$ cat config.mk
export PLATFORM = asap7
export DESIGN_NAME = mux_sel_sequencer
export DESIGN_NICKNAME = d
export VERILOG_FILES = /design/src/rtl/mux_sel_sequencer.sv
export SDC_FILE = /design/constraint.sdc
export NUM_CORES = 1
export LEC_CHECK = 0
export BUFFER_PORTS_ARGS = -buffer_cell BUFx4_ASAP7_75t_R
export CORE_UTILIZATION = 61
export CORNER = BC
export CTS_BUF_LIST = BUFx8_ASAP7_75t_R
export DETAILED_ROUTE_END_ITERATION = 16
export PLACE_DENSITY = 0.89
export SLEW_MARGIN = 20
export SYNTH_ARGS = -nofsm -noshare
export SYNTH_HDL_FRONTEND = slang
export SYNTH_SLANG_ARGS = --single-unit
$ cat constraint.sdc
# times in ps, capacitances in fF
create_clock -name clk -period 545 [get_ports clk]
set_clock_uncertainty 10 [all_clocks]
set_input_delay 27.25 -clock clk [delete_from_list [all_inputs] [get_ports clk]]
set_output_delay 27.25 -clock clk [all_outputs]
set_load 10 [all_outputs]
$ cat src/rtl/mux_sel_sequencer.sv
// Drives the operand-mux select through a programmed run of elements, with repeated sweeps and a valid/ready handshake.
// Define MUX_SEQ_STRIDE_EN to add the stride port; without it the select steps by 1.
//
// state | meaning
// IDLE  | waiting for start; latches run parameters
// RUN   | presenting one element per accepted beat
// DONE  | one-cycle completion pulse, then back to IDLE

module mux_sel_sequencer #(
  parameter int SEL_W = 5,
  parameter int LEN_W = 6,
  parameter int REP_W = 4
) (
  input  logic             clk,
  input  logic             reset,
  input  logic             start,
  input  logic [SEL_W-1:0] base,
  input  logic [LEN_W-1:0] len,
  input  logic [REP_W-1:0] reps,
`ifdef MUX_SEQ_STRIDE_EN
  input  logic [SEL_W-1:0] stride,
`endif
  input  logic             abort,
  input  logic             out_ready,
  output logic [SEL_W-1:0] sel,
  output logic             out_valid,
  output logic             last,
  output logic             busy,
  output logic             done,
  output logic             err
);

  typedef enum logic [1:0] {IDLE, RUN, DONE} state_t;

  localparam logic [LEN_W-1:0] ONE_L = LEN_W'(1);
  localparam logic [REP_W-1:0] ONE_R = REP_W'(1);

  state_t           state, state_n;
  logic [SEL_W-1:0] sel_n, base_q, base_n, step_q, step_n, step_in;
  logic [LEN_W-1:0] len_q, len_n, elem_cnt, elem_n;
  logic [REP_W-1:0] reps_q, reps_n, rep_cnt, rep_n;
  logic             valid_n, last_n, busy_n, done_n, err_n;

`ifdef MUX_SEQ_STRIDE_EN
  assign step_in = stride;
`else
  assign step_in = SEL_W'(1);
`endif

  always_comb begin
    state_n = state;
    sel_n   = sel;
    base_n  = base_q;
    len_n   = len_q;
    reps_n  = reps_q;
    step_n  = step_q;
    elem_n  = elem_cnt;
    rep_n   = rep_cnt;
    err_n   = 1'b0;

    case (state)
      IDLE: begin
        if (start && !abort) begin
          if (len != '0) begin
            state_n = RUN;
            base_n  = base;
            len_n   = len;
            reps_n  = reps;
            step_n  = step_in;
            sel_n   = base;
            elem_n  = '0;
            rep_n   = '0;
          end else begin
            err_n = 1'b1;
          end
        end
      end
      RUN: begin
        if (out_ready) begin
          if (elem_cnt == len_q - ONE_L) begin
            if (rep_cnt == reps_q) begin
              state_n = DONE;
            end else begin
              sel_n  = base_q;
              elem_n = '0;
              rep_n  = rep_cnt + ONE_R;
            end
          end else begin
            // 5-bit overflow gives the 31 -> 0 wrap for free
            sel_n  = sel + step_q;
            elem_n = elem_cnt + ONE_L;
          end
        end
        if (abort) state_n = IDLE;
      end
      DONE:    state_n = IDLE;
      default: state_n = IDLE;
    endcase

    valid_n = (state_n == RUN);
    busy_n  = (state_n != IDLE);
    done_n  = (state_n == DONE);
    last_n  = (state_n == RUN) && (elem_n == len_n - ONE_L);
  end

  always_ff @(posedge clk) begin
    if (reset) begin
      state     <= IDLE;
      sel       <= '0;
      base_q    <= '0;
      len_q     <= '0;
      reps_q    <= '0;
      step_q    <= '0;
      elem_cnt  <= '0;
      rep_cnt   <= '0;
      out_valid <= 1'b0;
      last      <= 1'b0;
      busy      <= 1'b0;
      done      <= 1'b0;
      err       <= 1'b0;
    end else begin
      state     <= state_n;
      sel       <= sel_n;
      base_q    <= base_n;
      len_q     <= len_n;
      reps_q    <= reps_n;
      step_q    <= step_n;
      elem_cnt  <= elem_n;
      rep_cnt   <= rep_n;
      out_valid <= valid_n;
      last      <= last_n;
      busy      <= busy_n;
      done      <= done_n;
      err       <= err_n;
    end
  end

endmodule

==> flow_metrics.env, run 1 <==
export IMPL_holdWs_ps=1.172
export IMPL_path_clk_slew_ps=14
export IMPL_io_buffers=29
export IMPL_multi_input_area_sq_um=19.44
export IMPL_drive_above_1_share_pct=40.57
export IMPL_syn_num_nets=273
export IMPL_final_net_count=300
export IMPL_core_area_sq_um=50.80
export IMPL_dieHeight_um=9.262
export IMPL_period_share_pct=60.46
export IMPL_mappedNetlistArea_sq_um=32.18
export IMPL_cts_root_buf="BUFx8"
export IMPL_final_min_clock_period_ps=329.5
export IMPL_clk_latency_ps=37
export IMPL_crit_fanout=21
export IMPL_drt_iter0_markers=39
export IMPL_regArea_sq_um=10.50
export IMPL_cp_slowest_stage_delay_ps=67
export IMPL_detail_route_vias_per_cell=6.808
export IMPL_cts_hold_buffers=0
export IMPL_hpwl_um=434.3
export IMPL_drv_slew=0
export IMPL_ys_seq_area_share_pct=32.62
export IMPL_firstDrtPassIters=3
export IMPL_ant_nets=0
export IMPL_overflow=0
export IMPL_ioPinCount=30
export IMPL_grt_usage_pct=8.472
export IMPL_dieArea_sq_um=85.78
export IMPL_grt_max_degree=22
export IMPL_slew_headroom_pct=58.10
export IMPL_finalSetupTns_ps=0
export IMPL_synthCells=253
export IMPL_leakage_nw=24.47
export IMPL_gp_congestion=0.5291
export IMPL_cts_tree="done"
export IMPL_cts_sinks=36
export IMPL_rsz0062_at_grt="no"
export IMPL_grt_pass1_wl_um=951
export IMPL_worst_path_buf_inv=0
export IMPL_power_total_mw=0.2609
export IMPL_fp_dieW_um=9.262
export IMPL_cp_end_kind="register"
export IMPL_irDropWorstVdd_mv=2.029
export IMPL_slowest_stage="NAND2x1"
export IMPL_crit_family="simple AND/OR/NAND/NOR gates"
export IMPL_crit_arrival_ps=348
export IMPL_fill_cells=262
export IMPL_cts_buffers=5
export IMPL_worst_path_most_repeated_cell="XNOR2x2"
export IMPL_synth_distinct_cells=33
export IMPL_cp_cell_sequence="AND4x1 > NAND2x1 > AOI22x1 > XNOR2x2 > XNOR2x2 > AND3x1 > AND4x2"
export IMPL_ys_warnings_count=1
export IMPL_timing_fmax_mhz=3035
export IMPL_wirelength_um=570
export IMPL_h_tree_depth=2
export IMPL_p_per_area_nw_per_um2=7067
export IMPL_critPathRequiredTime_ps=564
export IMPL_hold_class="in2reg"
export IMPL_outcome="finished, final reports clean"
export IMPL_cts_setup_buffers=0
export IMPL_areaGrowthSynthToFinish_pct=14.73
export IMPL_hold_viol_final=0
export IMPL_cts_buffer_depth=2
export IMPL_wl_per_cell_um=1.712
export IMPL_criticalPathCategory="reg2reg"
export IMPL_cts_resized=0
export IMPL_initial_core_util_pct=63.35
export IMPL_syn_avg_cell_area_sq_um=0.1272
export IMPL_drv_cap=0
export IMPL_worstMarginPinSlew_ps=134.1
export IMPL_start_kind="register"
export IMPL_vias=2267
export IMPL_grt_pass1_vias=2142
export IMPL_route_detailed_drc=0
export IMPL_diodes=0
export IMPL_synth_seq_cells=36
export IMPL_setup_viol=0
export IMPL_rows=26
==> through the flow <==
| stage | instances | instance area (sq um) | setup slack (ps) | utilization (%) |
|---|---|---|---|---|
| finish | 333 | 36.92 | 215.5 | 72.68 |
| global route | 333 | 36.92 | 204.2 | 72.68 |
| detailed placement | 325 | 35.82 | 208.1 | 70.52 |
| global placement | 325 | 35.82 | 213.4 | 70.52 |
| CTS | 333 | 36.92 | 217.0 | 72.68 |
| floorplan | 253 | 32.18 | 264.8 | - |
==> synth_stat cells <==
| master | n | area share (%) |
|---|---|---|
| XNOR2x1 | 2 | 1.1 |
| NOR2x1 | 19 | 5.2 |
| XOR2x1 | 1 | 0.54 |
| OA21x2 | 14 | 4.4 |
| BUFx4f | 1 | 0.36 |
| DFFHQNx1 | 36 | 33 |
| AND2x2 | 12 | 3.3 |
| OA211x2 | 17 | 6.2 |
| INVx1 | 28 | 3.8 |
| OR3x1 | 10 | 2.7 |
| OR3x4 | 1 | 0.41 |
| INVx5 | 1 | 0.32 |
| OAI21x1 | 5 | 1.8 |
| AOI211x1 | 3 | 1.6 |
| OR2x2 | 2 | 0.54 |
| BUFx2 | 7 | 1.6 |
| XNOR2x2 | 15 | 7.5 |
| AOI21x1 | 5 | 1.8 |
| AOI22x1 | 4 | 1.8 |
| AND5x1 | 1 | 0.36 |
| BUFx6f | 2 | 0.91 |
| AO33x2 | 1 | 0.45 |
| AND4x2 | 2 | 0.72 |
| AND4x1 | 5 | 1.6 |
| AND2x4 | 1 | 0.45 |
| AO21x2 | 1 | 0.32 |
| AO21x1 | 11 | 3.0 |
| OR4x1 | 3 | 0.95 |
| XOR2x2 | 6 | 3.0 |
| AND3x1 | 10 | 2.7 |
| AO31x2 | 1 | 0.72 |
| OR4x2 | 2 | 0.72 |
| NAND2x1 | 24 | 6.5 |
==> cell type report <==
class | instances | area share (%)
multi-input combinational | 178 | 52.65
sequential | 36 | 28.44
timing repair buffer | 30 | 8.254
tap | 52 | 4.107
inverter | 29 | 3.594
clock buffer | 5 | 2.370
clock inverter | 3 | 0.5924
==> layer usage <==
layer	vias up	part of all wire (%)	wire [um]	GRT usage [%]
M7	-	0	0	0
M5	0	3.3	19	2.761
M2	1190	39	223	19.59
M1	907	-	-	-
M3	148	47	268	16.34
M6	0	0	0	0
M4	22	10	59	2.597
==> power breakdown <==
| part | switching [mW] | internal (mW) |
|---|---|---|
| Combinational | 0.0316 | 0.0353 |
| Clock | 0.0388 | 0.0442 |
| Sequential | 0.00510 | 0.106 |
| Total | 0.0755 | 0.185 |
==> logic make-up after synthesis <==
family	Yosys count	synth area share, %
DFF	36	32.62
buffers and inverters	39	6.978
xor gates and xnor gates	24	12.10
AOI/OAI and AO/OA	62	22.16
and+or+nand+nor	92	26.14
==> worst reg2reg max path, delay by kind of cell (launching register included) <==
| kind | cells | stage delay (ps) |
|---|---|---|
| compound gates | 1 | 37 |
| xor+xnor | 2 | 50 |
| flops | 1 | 49 |
| simple gates | 4 | 175 |
==> path summary, 6_finish.rpt <==
| check | from | endpoint | slack (ps) | cells past startpoint |
|---|---|---|---|---|
| worst max-delay path | done$_SDFF_PP0_ | last$_SDFF_PP0_ | 216 | 7 |
| worst min-delay path | reset | step_q[0]$_SDFFE_PP0P_ | 1 | 2 |
| worst max register to register | done$_SDFF_PP0_ | last$_SDFF_PP0_ | 216 | 7 |
| worst min register to register | step_q[0]$_SDFFE_PP0P_ | step_q[0]$_SDFFE_PP0P_ | 34 | 1 |
==> flip-flops by register name, indices dropped and copies added (netlist names) <==
signal    cells
err           1
step_q        1
state         1
sel           5
len_q         6
done          1
last          1
elem_cnt      6
rep_cnt       4
reps_q        4
base_q        5
busy          1
==> layout by cell type, fill, tap and decap left out, drive strengths merged <==
| master | count |
|---|---|
| AND2 | 13 |
| AND3 | 10 |
| AND4 | 7 |
| AND5 | 1 |
| AO21 | 12 |
| AO31 | 1 |
| AO33 | 1 |
| AOI21 | 5 |
| AOI211 | 3 |
| AOI22 | 4 |
| BUF | 35 |
| DFFHQN | 36 |
| INV | 32 |
| NAND2 | 24 |
| NOR2 | 19 |
| OA21 | 14 |
| OA211 | 17 |
| OAI21 | 5 |
| OR2 | 2 |
| OR3 | 11 |
| OR4 | 5 |
| XNOR2 | 17 |
| XOR2 | 7 |
Note: power is estimated with default switching activity, not from simulation.
==> inputs of run 2 (changes only) <==
--- a/config.mk
+++ b/config.mk
@@ -5,12 +5,13 @@
 export SDC_FILE = /design/constraint.sdc
 export NUM_CORES = 1
 export LEC_CHECK = 0
+export ABC_AREA = 1
 export BUFFER_PORTS_ARGS = -buffer_cell BUFx4_ASAP7_75t_R
-export CORE_UTILIZATION = 61
+export CORE_UTILIZATION = 56
 export CORNER = BC
 export CTS_BUF_LIST = BUFx8_ASAP7_75t_R
 export DETAILED_ROUTE_END_ITERATION = 16
-export PLACE_DENSITY = 0.89
+export PLACE_DENSITY = 0.85
 export SLEW_MARGIN = 20
 export SYNTH_ARGS = -nofsm -noshare
 export SYNTH_HDL_FRONTEND = slang
==> constraint.sdc (replaced) <==
# times in ps, capacitances in fF
create_clock -name clk -period 300 [get_ports clk]
set_clock_uncertainty 10 [all_clocks]
set_input_delay 15 -clock clk [delete_from_list [all_inputs] [get_ports clk]]
set_output_delay 15 -clock clk [all_outputs]
set_load 10 [all_outputs]
==> run 2 against run 1 <==
  * Total power increased by 99%
  * Sequential share of layout area decreased by 7.2 points
  * Critical path type unchanged
  * Setup slack got worse by 200 ps
  * Core utilization decreased by 6.9 points
  * Critical endpoint is now rep_cnt[3]$_SDFFE_PP0P_
==> flow_metrics.env, run 2 <==
export IMPL_final_min_clock_period_ps=284.5
export IMPL_final_net_count=448
export IMPL_hold_class="in2reg"
export IMPL_rr_worst_depth=12
export IMPL_clk_latency_ps=38
export IMPL_ff2ff_setup_slack_ps=15
export IMPL_regArea_sq_um=10.50
export IMPL_fill_cells=368
export IMPL_hpwl_um=620.9
export IMPL_criticalPathCategory="reg2reg"
export IMPL_reg_top3="elem_cnt (6), len_q (6)"
export IMPL_cp_end_kind="register"
export IMPL_holdPathStages=3
export IMPL_route_detailed_drc=0
export IMPL_synth_seq_cells=36
export IMPL_worstMarginPinSlew_ps=63.98
export IMPL_cts_setup_buffers=0
export IMPL_m3_length_um=408
export IMPL_dieHeight_um=10.73
export IMPL_slowest_stage="DFFHQNx1"
export IMPL_async_flop_share_pct=0
export IMPL_start_kind="register"
export IMPL_detail_route_vias_per_cell=6.290
export IMPL_multi_input_area_sq_um=27.59
export IMPL_r2r_end="rep_cnt[3]$_SDFFE_PP0P_"
export IMPL_diodes=0
export IMPL_cp_slowest_stage_delay_ps=61
export IMPL_ys_warnings_count=1
export IMPL_timing_rr_start="len_q[1]$_SDFF_PP0_"
export IMPL_dieArea_sq_um=115.1
export IMPL_wl_m4_um=71
export IMPL_leakage_nw=32.56
export IMPL_synth_top_cells_by_count="65 x INVx1, 48 x NOR2x1, 39 x NAND2x1"
export IMPL_fp_dieW_um=10.73
export IMPL_cts_hold_buffers=15
export IMPL_synthCells=379
export IMPL_synth_top_cell_area_share_pct=24.61
export IMPL_m2Wirelength_um=293
export IMPL_mappedNetlistArea_sq_um=42.66
export IMPL_post_synth_top_area_cell="DFFHQNx1"
export IMPL_slew_headroom_pct=80.01
export IMPL_worst_path_most_repeated_cell="NOR2x1"
export IMPL_io_buffers=29
export IMPL_initial_core_util_pct=56.79
export IMPL_hold_end="base_q[0]$_SDFFE_PP0P_"
export IMPL_cp_cell_sequence="NAND2x2 > NOR2x2 > AOI21x1 > NOR2x1 > NOR2x2 > NAND2x2 > OA21x2 > NOR2x1 > AND3x1 > NAND2x1 > XNOR2x1 > NOR2x1"
export IMPL_cts_tree="done"
export IMPL_grt_max_degree=27
export IMPL_layout_commonest_cell="INVx1"
export IMPL_ioPinCount=30
export IMPL_ant_nets=0
export IMPL_crit_fanout=10
export IMPL_post_synth_top_count_cell="INVx1"
export IMPL_cts_sinks=36
export IMPL_final_area_sq_um=49.38
export IMPL_wirelength_um=806
export IMPL_firstDrtPassIters=5
export IMPL_crit_family="simple AND/OR/NAND/NOR gates"
export IMPL_core_area_sq_um=75.12
export IMPL_outcome="finished, final reports clean"
export IMPL_syn_avg_cell_area_sq_um=0.1126
export IMPL_vias=3101
export IMPL_wl_per_cell_um=1.635
export IMPL_critPathRequiredTime_ps=321
export IMPL_cts_buffer_depth=2
export IMPL_worst_path_buf_inv=0
export IMPL_hold_viol_final=0
export IMPL_rows=32
export IMPL_setup_viol=0
export IMPL_path_clk_slew_ps=14
export IMPL_final_cell_mix="65 x INVx1, 48 x NOR2x1, 39 x NAND2x1"
export IMPL_p_per_area_nw_per_um2=10500
export IMPL_period_share_pct=94.84
export IMPL_drive_above_1_share_pct=34.27
export IMPL_ys_seq_area_share_pct=24.61
export IMPL_cts_root_buf="BUFx8"
export IMPL_grt_pass1_vias=3087
export IMPL_gp_congestion=0.5746
export IMPL_grt_usage_pct=9.181
export IMPL_synthTopCellsByArea="DFFHQNx1 25%, NOR2x1 9.8%, NAND2x1 8.0%"
export IMPL_placed_area_sq_um=47.20
export IMPL_hp_start="base[0]"
export IMPL_grt_pass1_wl_mm=1.361
export IMPL_synth_distinct_cells=28
export IMPL_drv_cap=0
export IMPL_yosys_most_used_dff="DFFHQNx1"
export IMPL_cts_resized=0
export IMPL_h_tree_depth=2
export IMPL_drt_iter0_markers=22
export IMPL_rsz0062_at_grt="no"
export IMPL_areaGrowthSynthToFinish_pct=15.76
export IMPL_finalSetupTns_ps=0
export IMPL_cts_buffers=5
export IMPL_syn_num_nets=399
export IMPL_crit_arrival_ps=305
export IMPL_overflow=0
export IMPL_timing_fmax_mhz=3515
export IMPL_irDropWorstVdd_mv=3.000
export IMPL_drv_slew=0
## run 2: cell types whose count changed in the layout (fill, tap and decap cells not counted), moves of 10 or more
| cell | change |
|---|---|
| INVx1 | +37 |
| XOR2x2 | +11 |
| OR3x1 | -10 |
| NAND2x1 | +15 |
| BUFx2 | +15 |
| OA211x2 | -10 |
| AOI21x1 | +22 |
| NOR2x1 | +29 |
| BUFx3 | +12 |
| OAI21x1 | +19 |
| XNOR2x2 | -13 |
## run 2: power breakdown
part | internal [mW] | switching [mW] | total, mW
logic | 0.0715 | 0.0949 | 0.166
registers | 0.192 | 0.00715 | 0.200
clock network | 0.0803 | 0.0724 | 0.153
## run 2: cell families after synthesis
| family | synth area share, % |
|---|---|
| buffers and inverters | 10.73 |
| AO/OA/AOI/OAI | 25.43 |
| XOR/XNOR | 7.553 |
| flip-flops | 24.61 |
| AND/OR/NAND/NOR | 31.68 |
## run 2: how the worst max path moves through the flow
stage                                 from  slack [ps]  cells past startpoint                      end
detailed placement     len_q[1]$_SDFF_PP0_          11                     12  rep_cnt[3]$_SDFFE_PP0P_
finish                 len_q[1]$_SDFF_PP0_          15                     12  rep_cnt[3]$_SDFFE_PP0P_
global placement       len_q[1]$_SDFF_PP0_          14                     12  rep_cnt[3]$_SDFFE_PP0P_
floorplan           elem_cnt[5]$_SDFF_PP0_          36                     12  rep_cnt[3]$_SDFFE_PP0P_
global route           len_q[1]$_SDFF_PP0_           3                     13  rep_cnt[3]$_SDFFE_PP0P_
CTS                    len_q[1]$_SDFF_PP0_          16                     12  rep_cnt[3]$_SDFFE_PP0P_
## run 2: cell type report
class                      instances  area share, %
clock buffer                       5          1.771
clock inverter                     3         0.4429
inverter                          70          6.377
multi-input combinational        258          55.86
sequential                        36          21.26
tap                               64          3.779
timing repair buffer              57          10.51
## run 2: metrics by stage
step	setup WS, ps	hold slack (ps)	utilization, %	cells	power [mW]
after global placement	14.09	22.83	62.83	470	0.3650
after detailed placement	11.11	23.26	62.83	470	0.3667
after floorplan	36.41	10.57	-	379	0.3403
after CTS	15.86	0.4280	65.74	493	0.5199
final	15.49	0.1683	65.74	493	0.5186
after global routing	2.846	0.3945	65.74	493	0.5306
## run 2: routing by layer
metal	part of all wire [%]	up-vias	track usage, %
M1	-	1283	-
M3	51	173	19.43
M4	8.8	28	2.403
M7	0	-	0
M5	4.0	0	3.019
M2	36	1617	19.72
M6	0	0	0
## run 2: worst register-to-register path, stage delays in order, from the launching register on
cell      delay (ps)
DFFHQNx1          61
NAND2x2           24
NOR2x2            17
AOI21x1           21
NOR2x1            18
NOR2x2            12
NAND2x2           18
OA21x2            24
NOR2x1            11
AND3x1            25
NAND2x1           13
XNOR2x1           18
NOR2x1             8
